**config.mk**
```make
export PLATFORM = asap7
export DESIGN_NAME = xadc_drp_sampler
export DESIGN_NICKNAME = d
export VERILOG_FILES = /design/src/rtl/xadc_drp_sampler_pkg.sv /design/src/rtl/xadc_drp_sampler.sv
export SDC_FILE = /design/constraint.sdc
export NUM_CORES = 1
export LEC_CHECK = 0
export ABC_AREA = 1
export BUFFER_PORTS_ARGS = -buffer_cell BUFx2_ASAP7_75t_R
export CAP_MARGIN = 30
export CORE_ASPECT_RATIO = 1.25
export CORE_UTILIZATION = 51
export CORNER = BC
export CTS_CLUSTER_SIZE = 24
export DETAILED_ROUTE_END_ITERATION = 7
export PLACE_DENSITY = 0.78
export SYNTH_ARGS = -nofsm -noshare
export SYNTH_HDL_FRONTEND = slang
export SYNTH_SLANG_ARGS = --single-unit
```
**constraint.sdc**
```tcl
# times in ps, capacitances in fF
create_clock -name dclk_in -period 170 [get_ports dclk_in]
set_clock_uncertainty 10 [all_clocks]
set_input_delay 25.5 -clock dclk_in [delete_from_list [all_inputs] [get_ports dclk_in]]
set_output_delay 25.5 -clock dclk_in [all_outputs]
set_load 2 [all_outputs]
```
**src/rtl/xadc_drp_sampler_pkg.sv**
```systemverilog
// xadc_pkg: shared constants and types for the XADC DRP sampler.
//   XADC_VAUX4_ADDR / XADC_VAUX12_ADDR : DRP result register addresses
//   XADC_CODE_W                        : width of an XADC conversion code
//   XADC_DRDY_TIMEOUT                  : default drdy wait limit in dclk cycles
//   xadc_sampler_state_t               : sampler FSM states
//   xadc_sample_t                      : one published (current, voltage) pair
package xadc_pkg;
  localparam logic [6:0] XADC_VAUX4_ADDR   = 7'h14;
  localparam logic [6:0] XADC_VAUX12_ADDR  = 7'h1C;
  localparam int         XADC_CODE_W       = 12;
  localparam int         XADC_DRDY_TIMEOUT = 64;

  typedef enum logic [2:0] {
    ST_IDLE,
    ST_REQ_A,
    ST_WAIT_A,
    ST_REQ_B,
    ST_WAIT_B,
    ST_PUBLISH
  } xadc_sampler_state_t;

  typedef struct packed {
    logic [XADC_CODE_W-1:0] code_a;
    logic [XADC_CODE_W-1:0] code_b;
  } xadc_sample_t;
endpackage

```
**src/rtl/xadc_drp_sampler.sv**
```systemverilog
// xadc_drp_sampler: read-only DRP initiator for an XADC running a continuous
// VAUX4/VAUX12 sequence. Each EOS triggers a read of both result registers;
// the pair is published on a valid/ready stream through a one-entry output reg.
// Ports:
//   dclk_in, reset_n_in          : DRP clock, async active-low reset
//   eos_in                       : end-of-sequence pulse
//   den_out/dwe_out/daddr_out/di_out/drdy_in/do_in : DRP master (reads only)
//   sample_a_out/sample_b_out    : VAUX4 / VAUX12 12-bit codes
//   sample_valid_out/sample_ready_in : output stream handshake
//   overrun_out                  : pulse, completed pair dropped (output reg full)
//   timeout_out                  : pulse, drdy never came back
//   busy_out                     : read sequence in flight
module xadc_drp_sampler
  import xadc_pkg::*;
#(
  parameter logic [6:0] CH_A_ADDR    = XADC_VAUX4_ADDR,
  parameter logic [6:0] CH_B_ADDR    = XADC_VAUX12_ADDR,
  parameter int         DRDY_TIMEOUT = XADC_DRDY_TIMEOUT
) (
  input  logic        dclk_in,
  input  logic        reset_n_in,
  input  logic        eos_in,
  output logic        den_out,
  output logic        dwe_out,
  output logic [6:0]  daddr_out,
  output logic [15:0] di_out,
  input  logic        drdy_in,
  input  logic [15:0] do_in,
  output logic [11:0] sample_a_out,
  output logic [11:0] sample_b_out,
  output logic        sample_valid_out,
  input  logic        sample_ready_in,
  output logic        overrun_out,
  output logic        timeout_out,
  output logic        busy_out
);
  localparam int TW = $clog2(DRDY_TIMEOUT) + 1;
  localparam logic [TW-1:0] T_MAX  = '1;
  localparam logic [TW-1:0] T_LAST = TW'(DRDY_TIMEOUT - 1);

  xadc_sampler_state_t r_state;
  logic                r_eos_pending;
  logic [TW-1:0]       r_timer;
  logic                r_den;
  logic [6:0]          r_daddr;
  logic                r_overrun;
  logic                r_timeout;
  logic                r_valid;
  xadc_sample_t        r_shadow;
  xadc_sample_t        r_sample;

  // Low nibble of the DRP result is below XADC code resolution.
  logic w_unused_lsbs;
  assign w_unused_lsbs = ^do_in[3:0];

  always_ff @(posedge dclk_in or negedge reset_n_in) begin
    if (!reset_n_in) begin
      r_state       <= ST_IDLE;
      r_eos_pending <= 1'b0;
      r_timer       <= '0;
      r_den         <= 1'b0;
      r_daddr       <= '0;
      r_overrun     <= 1'b0;
      r_timeout     <= 1'b0;
      r_valid       <= 1'b0;
      r_shadow      <= '0;
      r_sample      <= '0;
    end else begin
      r_den     <= 1'b0;
      r_overrun <= 1'b0;
      r_timeout <= 1'b0;
      if (r_valid && sample_ready_in) r_valid <= 1'b0;
      // EOS while busy is remembered once; more pulses merge into it.
      if (eos_in && r_state != ST_IDLE) r_eos_pending <= 1'b1;
      // Timer counts dclk cycles since den (zero in the REQ cycle), saturating.
      if (r_timer != T_MAX) r_timer <= r_timer + 1'b1;

      case (r_state)
        ST_IDLE: begin
          if (eos_in || r_eos_pending) begin
            r_state       <= ST_REQ_A;
            r_eos_pending <= 1'b0;
            r_den         <= 1'b1;
            r_daddr       <= CH_A_ADDR;
            r_timer       <= '0;
          end
        end
        ST_REQ_A: r_state <= ST_WAIT_A;
        ST_WAIT_A: begin
          if (drdy_in) begin
            r_shadow.code_a <= do_in[15:4];
            r_state         <= ST_REQ_B;
            r_den           <= 1'b1;
            r_daddr         <= CH_B_ADDR;
            r_timer         <= '0;
          end else if (r_timer == T_LAST) begin
            r_timeout <= 1'b1;
            r_shadow  <= '0;
            r_state   <= ST_IDLE;
          end
        end
        ST_REQ_B: r_state <= ST_WAIT_B;
        ST_WAIT_B: begin
          if (drdy_in) begin
            r_shadow.code_b <= do_in[15:4];
            r_state         <= ST_PUBLISH;
          end else if (r_timer == T_LAST) begin
            r_timeout <= 1'b1;
            r_shadow  <= '0;
            r_state   <= ST_IDLE;
          end
        end
        ST_PUBLISH: begin
          // Load when the slot is free or draining this cycle; otherwise the
          // new pair is lost and the held one stays untouched.
          if (!r_valid || sample_ready_in) begin
            r_sample <= r_shadow;
            r_valid  <= 1'b1;
          end else begin
            r_overrun <= 1'b1;
          end
          r_state <= ST_IDLE;
        end
        default: r_state <= ST_IDLE;
      endcase
    end
  end

  assign den_out          = r_den;
  assign dwe_out          = 1'b0;
  assign daddr_out        = r_daddr;
  assign di_out           = '0;
  assign sample_a_out     = r_sample.code_a;
  assign sample_b_out     = r_sample.code_b;
  assign sample_valid_out = r_valid;
  assign overrun_out      = r_overrun;
  assign timeout_out      = r_timeout;
  assign busy_out         = (r_state != ST_IDLE);
endmodule

```
* Yosys cells after proc, flatten, opt, wreduce, memory -nomap -nowiden
Index checks and enable logic that the tools add are counted.
** Storage, ports and cells
- Register bits :: 70
- Input port bits :: 21
- Output and inout port bits :: 53
- Word-level logic and storage cells :: 70
** Cells by class
- Add/subtract/negate cells :: 1
- Equality and inequality tests :: 11
- Multiplexer cells :: 32
- Reductions and logical operators :: 14
** Operators with widths (number)
- two-way mux 12 bit :: 4
- case mux 24 bit (2 select lines) :: 1
- two-way mux 7 bit :: 5
- case mux 7 bit (2 select lines) :: 2
- two-way mux 24 bit :: 1
- case mux 3 bit (5 select lines) :: 1
- two-way mux 1 bit :: 13
- two-way mux 3 bit :: 4
- inequality test 2 bit, second input constant :: 4
- adder 7 x 1 -> 7 bit, second input constant :: 1
- equality test 7 x 6 -> 1 bit, second input constant :: 1
- inequality test 7 bit, second input constant :: 1
- equality test 3 x 2 -> 1 bit, second input constant :: 2
- equality test 3 bit, second input constant :: 2
- AND reduction 2 bit :: 3
- nonzero test 2 bit :: 2
- equality test 3 x 1 -> 1 bit, second input constant :: 1
- zero test 3 bit :: 1
- AND reduction 3 bit :: 1
- nonzero test 3 bit :: 1
- logical AND 1 bit :: 2
- logical OR 1 bit :: 2
- case mux 1 bit (2 select lines) :: 1
- OR reduction 2 bit :: 1
- zero test 1 bit :: 1

* Longest topological paths before layout
Gate-level depths: netlist (run 1).
- Word-level depth :: 5
- Depth in mapped cells :: 8
- Gate-level depth less buffers :: 6

* Worst setup path after synthesis (run 1)
No wires, ideal clock.
- Path kind :: reg-to-reg
- From :: register r_state[2]
- To :: register r_shadow[2] in the netlist's numbering
- Library setup time :: 14.9 ps
- Arrival :: 158.0 ps
- Data required time :: 145.1 ps
- Path slack :: -12.9 ps
- Cell stages (with the launch flop) :: 8
- Path buffers :: 1
- Clock period less this slack :: 182.9 ps
- Path through :: DFFASRHQNx1 INVx3 NOR2x1 NAND3x1 NAND2x1 BUFx6f OAI21x1 NAND2x2
** On the way
- Word-level cells in the longest chain between the ends :: 3
- Elaborated cells on any way between the ends :: 6
- Classes of those cells :: 3 x eq/ne; 1 x mux; 2 x reduce/logical
** Ends and longest elaborated chain
- start, declared :: RTL line xadc_drp_sampler.sv:41 : xadc_sampler_state_t r_state;
- start signal, assigned :: RTL line xadc_drp_sampler.sv:58 : r_state <= ST_IDLE;
- start signal, assigned :: RTL line xadc_drp_sampler.sv:81 : r_state <= ST_REQ_A;
- start signal, assigned :: RTL line xadc_drp_sampler.sv:88 : ST_REQ_A: r_state <= ST_WAIT_A;
- equality test 3 x 2 -> 1 bit / equality test 3 bit (equally long branches) :: RTL line xadc_drp_sampler.sv:78 : case (r_state)
- inequality test 2 bit (no source line) / nonzero test 2 bit (equally long branches)
- AND reduction 2 bit (no source line)
- end, declared :: RTL line xadc_drp_sampler.sv:49 : xadc_sample_t r_shadow;
Parallel ways exist; a longest one is shown, timed or not.
A chain may end at the register's enable or synchronous reset.

* Worst setup path in the final report (run 1)
- From :: register r_state[2]
- To :: output port busy_out
** On the way
- Word-level cells in the longest chain between the ends :: 1
** Ends and longest elaborated chain
- nonzero test 3 bit :: RTL line xadc_drp_sampler.sv:138 : assign busy_out = (r_state != ST_IDLE);
- end, declared :: RTL line xadc_drp_sampler.sv:35 : output logic busy_out
Every way passes these cells.

==> results of run 1 <==
cell usage in the layout (no fill, tap or decap), types with 3 or more instances in the layout:
master	synthesis	routed
BUFx4	0	9
AND2x2	4	4
OAI21x1	48	48
NAND2x1	60	54
TIEHIx1	1	65
NOR2x1	7	4
BUFx2	22	84
INVx2	5	4
AOI211x1	3	3
BUFx3	2	27
BUFx6f	11	24
TIELOx1	1	21
AO21x1	4	4
NAND2x2	27	33
DFFASRHQNx1	65	65
NOR2x2	2	5
BUFx12f	0	6
INVx1	64	63
AOI21x1	3	3
AND3x1	5	4
per-stage QoR:
stage	TNS [ps]	cell area (µm²)	std cells	power, mW
finish	-1033	68.8	627	3.05
global route	-1334	68.8	627	3.16
CTS	-990	67.4	624	2.96
detailed placement	-407	60.6	557	2.37
global placement	-326	60.6	557	2.34
floorplan	-312	54.2	430	2.03
flip-flops by register name (all words and copies together), names as in the netlist:
| register | count |
|---|---|
| daddr_out | 2 |
| den_out | 1 |
| overrun_out | 1 |
| r_eos_pending | 1 |
| r_shadow | 24 |
| r_state | 3 |
| r_timer | 7 |
| sample_a_out | 12 |
| sample_b_out | 12 |
| sample_valid_out | 1 |
| timeout_out | 1 |
area by class of cell:
type / count / share of cell area
Multi-Input combinational cell: 173 / 0.289
Tie cell: 86 / 0.0547
Sequential cell: 65 / 0.358
Inverter: 71 / 0.0483
Tap cell: 80 / 0.0339
Timing Repair Buffer: 138 / 0.194
Clock buffer: 14 / 0.0216
synth_stat cells:
cell type	count
DFFASRHQNx1	65
INVx1	64
NAND2x1	60
OAI21x1	48
NAND2x2	27
BUFx2	22
BUFx6f	11
NOR2x1	7
AND3x1	5
INVx2	5
AND2x2	4
AO21x1	4
AOI211x1	3
AOI21x1	3
NAND3x1	3
BUFx3	2
NOR2x2	2
OA21x2	2
AND2x4	1
INVx3	1
INVx4	1
NOR3x1	1
OA211x2	1
OA22x2	1
TIEHIx1	1
TIELOx1	1
XNOR2x2	1
cell families after synthesis:
kind of cell,after synthesis
compound gates,62
xor+xnor,1
buf+inv,106
flops,65
other cells,2
simple gates,110
power groups by stage:
stage	Combinational [mW]	Clock, mW	Sequential, mW
final	1.68	0.385	0.984
after global routing	1.75	0.409	0.997
after CTS	1.58	0.391	0.985
after detailed placement	1.37	0	1.00
after global placement	1.34	0	1.00
after floorplan	1.04	0	0.993
worst min-delay path: stages:
cell    delay (ps)
BUFx2           10
BUFx2           11
BUFx2           16
BUFx6f          21
metal layers:
| layer | share of wire | vias up | wire, µm | global-route usage |
|---|---|---|---|---|
| M5 | 0.044 | 0 | 41 | 0.0366 |
| M4 | 0.080 | 50 | 74 | 0.0244 |
| M1 | - | 1316 | - | - |
| M3 | 0.55 | 204 | 509 | 0.186 |
| M6 | 0 | 0 | 0 | 0 |
| M7 | 0 | - | 0 | 0 |
| M2 | 0.33 | 1847 | 304 | 0.166 |
repair_timing:
item | 4_1_cts | 5_1_grt
cloned | 5 | 0
setup buffers | 14 | 4
resized for setup | 25 | 19
hold buffers | 34 | 0
setup endpoints to repair | 58 | 62
pin swaps | 3 | 7
endpoints found under the hold margin | 47 | 0
how the worst max path moves through the flow:
stage                   end  slack, ps  cells past startpoint
2_1_floorplan  r_shadow[12]        -11                      7
3_3_place_gp   r_shadow[14]         -9                      7
3_5_place_dp   r_shadow[14]         -9                      7
4_1_cts            busy_out        -25                      6
5_1_grt            busy_out        -32                      6
6_report           busy_out        -26                      6
==> out/results.tsv, run 1 <==
metric	value	unit
Post-Syn Instances	346	
Yosys top cell by area	DFFASRHQNx1	
Routed WL	930	µm
global route total overflow	0	
R2R Setup Slk	-25	ps
failing checks	negative setup slack	
die area	143	µm²
critical path cell sequence	INVx3 -> BUFx6f -> NOR2x2 -> BUFx3 -> INVx2 -> BUFx3	
Comb power frac	0.551	
CTS Buf Count	9	
WS Path Type	flip-flop to output pin	
XOR/XNOR Fraction of Synth Area	0.00318	
CP Buf/Inv Count	5	
share of layout cells above drive strength 1	0.384	
via count	3417	
CTS clk-pin slew, worst paths	15	ps
adder-cell share of the synthesized area	0	
Yosys top cell area share	0.488	
initial drt markers	46	
Worst Path Arrival	161	ps
utilization after layout	0.719	
Avg Inst Size Synth	0.146	µm²
RSZ-0062 raised after global routing	true	
worst r2r dst	sample_a_out[8]	
ANT nets after route	0	
post-route setup slack	-26.1	ps
Die Y	13.1	µm
synth top area cells	DFFASRHQNx1 (49%), OAI21x1 (11%), NAND2x1 (10%), NAND2x2 (7.8%), INVx1 (5.5%)	
fin crit share	1.15	
vias in the first global route	3424	
Final #Nets	565	
Slew @ Worst Pin	58.1	ps
clock sinks	65	
post-layout min period	196	ps
synth unique cells	27	
largest net degree at the start of global routing	27	
WL/cell	1.48	µm
Max Slew Vio Count	0	
Final Hold Viols	0	
Fin Hold WS	7.06	ps
Multi-input gate area	19.9	µm²
Seq cells post-synth	65	
drt via density	5.45	
CP Data Required Time	135	ps
post-synthesis simple-gate area fraction	0.231	
Net Sw Frac	0.399	
maxcap violations	0	
leakage power	36.2	nW
Top Ports	74	
Rows	40	
DP HPWL	645	µm
# fillers	489	
Reg2Reg Depth	7	
first-pass GRT wire length	1570	µm
CTS root buf	BUFx4	
status	finished, violations left	
most used cell, CP	BUFx3	
main combinational cell family by area after synthesis	simple AND/OR/NAND/NOR gates	
RR Startpoint	r_state[1]	
gpl congestion	0.549	
first-pass detailed-route iteration total	3	
CP top delay family	buffers and inverters	
sw power	1.22	mW
CP endpoint kind	output pin	
clock power share	0.126	
Critical Path Max Stage Delay	50	ps
Final setup violation count	60	
crit start category	flip-flop	
Post-Synthesis Cell Area	50.5	µm²
Area growth, synth to finish	36.3	%
Compound-Gate Fraction of Synth Area	0.144	
Reg area	24.6	µm²
Initial Utilization	0.528	
pwr dens	44300	mW/mm²
CP startpoint	r_state[2]	
sequential element share of the synthesized area	0.488	
Internal Pwr Total	1.83	mW
CP max-delay cell	DFFASRHQNx1	
worst min path class	input pin to async pin	
f_max	5100	MHz
width of the die	10.9	µm
pre-CTS WS	-9.48	ps
core area	95.6	µm²
PortBufs	48	
drt drc	0	
Rel. slew slack	0.819	
CTS tree	built	
Antenna Cells	0	
CP max FO	3	
worst-skew pair later-pin latency	46	ps
Global Route Usage Sum	0.0848	
sequential share of power	0.323	
largest buffer count on any clock path	2	
Synth Warn #	1	
peak supply drop	12.4	mV
H-tree levels	3	
(Power assumes the default switching activity.)
==> inputs of run 2 (changes only) <==
--- a/config.mk
+++ b/config.mk
@@ -13,7 +13,10 @@
 export CORNER = BC
 export CTS_CLUSTER_SIZE = 24
 export DETAILED_ROUTE_END_ITERATION = 7
+export MAX_ROUTING_LAYER = M5
 export PLACE_DENSITY = 0.78
+export RECOVER_POWER = 50
+export SKIP_LAST_GASP = 1
 export SYNTH_ARGS = -nofsm -noshare
 export SYNTH_HDL_FRONTEND = slang
 export SYNTH_SLANG_ARGS = --single-unit
==> out/results.tsv, run 2 (same netlist as run 1, synthesis figures left out) <==
metric	value	unit	change
maxcap violations	0		unchanged
failing checks	negative setup slack		
WS Path Type	flip-flop to flip-flop		
fin crit share	1.16		+0.00661
clock power share	0.166		+0.040
pwr dens	45600	mW/mm²	+3.0%
vias in the first global route	3381		-1.3%
gpl congestion	0.567		+3.2%
Initial Utilization	0.528		unchanged
sequential share of power	0.314		-0.009
CTS Buf Count	9		unchanged
die area	143	µm²	unchanged
leakage power	35.9	nW	-0.85%
first-pass detailed-route iteration total	3		unchanged
RSZ-0062 raised after global routing	true		
Area growth, synth to finish	35.8	%	
Routed WL	918	µm	-1.3%
Final Hold Viols	0		unchanged
Comb power frac	0.520		-0.031
WL/cell	1.47	µm	-1.1%
ANT nets after route	0		unchanged
Rows	40		unchanged
drt via density	5.38		-1.3%
CTS root buf	BUFx4		
commonest non-fill, non-tap cell in the layout	BUFx2		
setup TNS	-1314	ps	-280 ps
CP endpoint kind	flip-flop		
share of layout cells above drive strength 1	0.379		-0.00479
Global Route Usage Sum	0.109		+0.0242
peak supply drop	13.3	mV	+7.0%
CP Data Required Time	192	ps	+58 ps
Max Slew Vio Count	0		unchanged
post-route setup slack	-27.3	ps	-1.12 ps
worst min path class	input pin to flip-flop		
H-tree levels	3		unchanged
status	finished, violations left		
CP max FO	8		+5
crit start category	flip-flop		
global route total overflow	0		unchanged
Slew @ Worst Pin	90.0	ps	+31.9 ps
CTS clk-pin slew, worst paths	16	ps	+2 ps
post-layout min period	197	ps	+1.12 ps
sw power	1.21	mW	-0.29%
drt drc	0		unchanged
most frequent cells in the layout	BUFx2 (83), DFFASRHQNx1 (65), TIEHIx1 (65), INVx1 (63), NAND2x1 (55)		
Die Y	13.1	µm	unchanged
Final #Nets	562		-0.53%
DP HPWL	649	µm	+0.74%
Rel. slew slack	0.719		-0.0998
Placed Cells	557		unchanged
first-pass GRT wire length	1560	µm	-0.32%
via count	3368		-1.4%
Non-Filler Instances	626		-0.16%
core area	95.6	µm²	unchanged
CTS tree	built		
largest buffer count on any clock path	2		unchanged
width of the die	10.9	µm	unchanged
pre-CTS WS	-10.8	ps	-1.29 ps
Final setup violation count	60		unchanged
max reg flops	24		unchanged
f_max	5070	MHz	-0.57%
largest net degree at the start of global routing	27		unchanged
utilization after layout	0.717		-0.00259
Internal Pwr Total	1.92	mW	+4.6%
Worst Path Arrival	219	ps	+59 ps
initial drt markers	27		-41%
worst-skew pair later-pin latency	46	ps	about the same
Top Ports	74		unchanged
Net Sw Frac	0.387		-0.0114
Top reg by flops	r_shadow		
Antenna Cells	0		unchanged
clock sinks	65		unchanged
PortBufs	48		unchanged
-- run 2: cell types whose count changed in the layout (fill, tap and decap cells not counted) --
| cell | before | now |
|---|---|---|
| INVx2 | 4 | 6 |
| NAND2x2 | 33 | 32 |
| NOR2x1 | 4 | 5 |
| INVx3 | 2 | 1 |
| BUFx2 | 84 | 83 |
| NOR2x2 | 5 | 4 |
| INVx5 | 1 | 0 |
| BUFx6f | 24 | 22 |
| BUFx12f | 6 | 4 |
| NAND2x1 | 54 | 55 |
| BUFx12 | 0 | 2 |
| BUFx8 | 2 | 4 |
-- run 2: through the flow --
step | cell area [µm²] | total power [mW] | hold WS [ps]
6_report | 68.6 | 3.13 | 5.44
5_1_grt | 68.6 | 3.24 | 5.27
4_1_cts | 67.6 | 3.07 | 0.582
3_5_place_dp | 60.6 | 2.37 | 25.2
3_3_place_gp | 60.6 | 2.34 | 25.2
2_1_floorplan | 54.2 | 2.03 | -1.40
-- run 2: worst paths after layout --
check / startpoint / endpoint / slack (ps) / depth (start not counted)
worst max-delay path: r_state[0] / sample_b_out[11] / -27 / 8
worst min-delay path: eos_in / r_eos_pending / 5 / 5
worst max register to register: r_state[0] / sample_b_out[11] / -27 / 8
worst min register to register: sample_a_out[2] / sample_a_out[2] / 28 / 1
max in group asynchronous: reset_n_in / r_shadow[20] / 106 / 4
min in group asynchronous: reset_n_in / sample_a_out[9] / 14 / 4
-- run 2: per-layer routing --
metal	vias to the layer above	track usage	wire, µm
M1	1312	-	-
M2	1846	0.169	317
M3	159	0.184	503
M4	51	0.0211	59
M5	0	0.0318	37
M6	0	-	0
M7	-	-	0
-- run 2: timing repair --
item                                    4_1_cts  5_1_grt
cloned                                        4        0
pin swaps                                     3        9
hold buffers                                 32        1
setup buffers                                11        6
hold endpoints to repair                     47        2
endpoints found under the setup margin       58       62
gates resized for setup                      24        8
-- run 2: layout make-up --
type                       instances  area (µm²)
timing repair buffer             135        12.6
inverter                          71        3.27
sequential                        65        24.6
fill                             489        27.1
tap                               80        2.33
multi-input combinational        173        19.8
clock buffer                      16        2.16
tie                               86        3.76
-- run 2: critical path, stage by stage, from the launching register on --
cell         delay (ps)
DFFASRHQNx1          44
BUFx6f               15
BUFx3                18
INVx2                 8
AND3x4               20
AND2x6               22
BUFx12f              18
BUFx6f               13
OAI21x1               8
-- run 2: power groups by stage --
stage | Combinational [mW] | Clock, mW | Sequential (mW)
6_report | 1.63 | 0.519 | 0.983
2_1_floorplan | 1.04 | 0 | 0.993
3_5_place_dp | 1.37 | 0 | 1.01
4_1_cts | 1.57 | 0.523 | 0.985
5_1_grt | 1.70 | 0.539 | 0.998
3_3_place_gp | 1.34 | 0 | 1.00
==> inputs of run 3 (changes only) <==
--- a/config.mk
+++ b/config.mk
@@ -9,12 +9,11 @@
 export BUFFER_PORTS_ARGS = -buffer_cell BUFx2_ASAP7_75t_R
 export CAP_MARGIN = 30
 export CORE_ASPECT_RATIO = 1.25
-export CORE_UTILIZATION = 51
+export CORE_UTILIZATION = 40
 export CORNER = BC
 export CTS_CLUSTER_SIZE = 24
 export DETAILED_ROUTE_END_ITERATION = 7
 export MAX_ROUTING_LAYER = M5
-export PLACE_DENSITY = 0.78
 export RECOVER_POWER = 50
 export SKIP_LAST_GASP = 1
 export SYNTH_ARGS = -nofsm -noshare
==> out/results.tsv, run 3 (same netlist as run 1, synthesis figures left out) <==
metric	value	unit	change
DP HPWL	663	µm	+2.0%
crit start category	flip-flop		
worst min path class	input pin to flip-flop		
Antenna Cells	0		unchanged
ANT nets after route	0		unchanged
# fillers	686		+40%
gpl congestion	0.531		-6.4%
M4 WL	45	µm	-24%
via count	3230		-4.1%
DR WL M3	478	µm	-5.0%
most used cell, CP	BUFx6f		
Routed WL	900	µm	-2.0%
DRT M2 WL	334	µm	+5.4%
Power, Total	2.98	mW	-4.6%
H-tree levels	3		unchanged
R2R Setup Slk	-22	ps	+5 ps
Critical Path Max Stage Delay	43	ps	about the same
Slew @ Worst Pin	213	ps	+123 ps
first-pass detailed-route iteration total	2		-1
clock sinks	65		unchanged
hold endpoint	r_shadow[21]		
share of layout cells above drive strength 1	0.366		-0.0129
CTS tree	built		
largest net degree at the start of global routing	66		+140%
width of the die	12.0	µm	+11%
Max Slew Vio Count	0		unchanged
drt drc	0		unchanged
Worst Path Arrival	214	ps	-5 ps
Non-Filler Instances	630		+0.64%
Hold Path Depth	4		-1
Top reg by flops	r_shadow		
Final setup violation count	59		-1.7%
initial drt markers	73		+170%
most frequent cells in the layout	BUFx2 (80), DFFASRHQNx1 (65), TIEHIx1 (65), INVx1 (63), NAND2x1 (58)		
RR Startpoint	r_state[0]		
status	finished, violations left		
CP max-delay cell	DFFASRHQNx1		
Placed Cells	571		+2.5%
drt via density	5.13		-4.7%
f_max	5210	MHz	+2.8%
largest buffer count on any clock path	2		unchanged
Final #Nets	557		-0.89%
failing checks	negative setup slack		
final non-filler cell area	67.6	µm²	-1.4%
Rows	46		+15%
fin crit share	1.13		-0.0312
commonest non-fill, non-tap cell in the layout	BUFx2		
CTS clk-pin slew, worst paths	16	ps	about the same
global route total overflow	0		unchanged
core area	124	µm²	+30%
Post-DP Area	61.0	µm²	+0.67%
WL/cell	1.43	µm	-2.6%
Global Route Usage Sum	0.0875		-0.0214
Top Ports	74		unchanged
Area growth, synth to finish	33.9	%	
Reg2Reg Depth	8		unchanged
post-route setup slack	-22.0	ps	+5.30 ps
uppermost layer routed	M5		
peak supply drop	11.7	mV	-12%
PortBufs	48		unchanged
pwr dens	44200	mW/mm²	-3.2%
HP Start	do_in[13]		
CTS root buf	BUFx4		
CP Data Required Time	192	ps	about the same
utilization after layout	0.545		-0.172
Initial Utilization	0.407		-0.121
WS Path Type	flip-flop to flip-flop		
leakage power	34.5	nW	-3.9%
Final Hold Viols	0		unchanged
Rel. slew slack	0.336		-0.383
max reg flops	24		unchanged
Die Y	14.6	µm	+11%
CP Buf/Inv Count	4		-1
critical path cell sequence	BUFx6f -> BUFx3 -> INVx2 -> AND3x1 -> AND2x6 -> BUFx6f -> NAND2x1 -> OAI21x1		
RSZ-0062 raised after global routing	true		
CP endpoint kind	flip-flop		
maxcap violations	0		unchanged
worst-skew pair later-pin latency	45	ps	about the same
die area	175	µm²	+23%
first-pass GRT wire length	1510	µm	-3.4%
post-layout min period	192	ps	-5.30 ps
CTS Buf Count	9		unchanged
vias in the first global route	3282		-2.9%
CP max FO	7		-1
CP top delay family	buffers and inverters		
worst r2r dst	sample_a_out[10]		
-- run 3: what timing repair did --
action | 4_1_cts | 5_1_grt
resized for setup | 22 | 9
setup buffers | 11 | 2
hold endpoints to repair | 94 | 0
hold buffers | 31 | 0
setup endpoints to repair | 58 | 62
cloned | 3 | 0
pin swaps | 2 | 10
-- run 3: worst min-delay path: stages --
cell and delay, ps:
BUFx2 11, BUFx2 15, NAND2x1 12, NAND2x2 6
-- run 3: worst max-delay path by stage --
stage	startpoint	to	slack, ps	cells after the start
finish	r_state[0]	sample_a_out[10]	-22	8
global route	r_state[1]	busy_out	-26	6
global placement	r_state[2]	r_shadow[23]	-13	6
CTS	r_state[1]	busy_out	-22	6
detailed placement	r_state[2]	r_shadow[22]	-15	6
floorplan	r_timer[0]	r_shadow[12]	-11	7
-- run 3: routing by layer --
layer,vias up,global-route usage
M7,-,-
M6,0,-
M5,0,0.0253
M4,51,0.0189
M3,135,0.143
M2,1746,0.139
M1,1298,-
-- run 3: final cells by class --
type	count	area [µm²]	area share
tie cells	86	3.76	0.0557
flip-flops and latches	65	24.6	0.365
clock buffers	13	1.52	0.0224
inverters	71	3.28	0.0485
well taps	92	2.68	0.0397
multi-input cells	173	19.7	0.291
repair buffers	130	12.0	0.178
-- run 3: where the power goes --
part	switching (mW)	internal (mW)	total [mW]	leakage [nW]
clock network	0.189	0.212	0.401	1.19
registers	0.131	0.851	0.982	7.11
logic	0.867	0.735	1.60	26.2
-- run 3: metrics by stage --
stage | worst slack, ps | setup TNS, ps | hold WS, ps
finish | -22.0 | -935 | 0.855
detailed placement | -14.7 | -408 | 27.6
global route | -26.5 | -1202 | 0.305
CTS | -21.9 | -908 | 0.565
global placement | -12.7 | -338 | 27.3
floorplan | -10.9 | -312 | -1.40
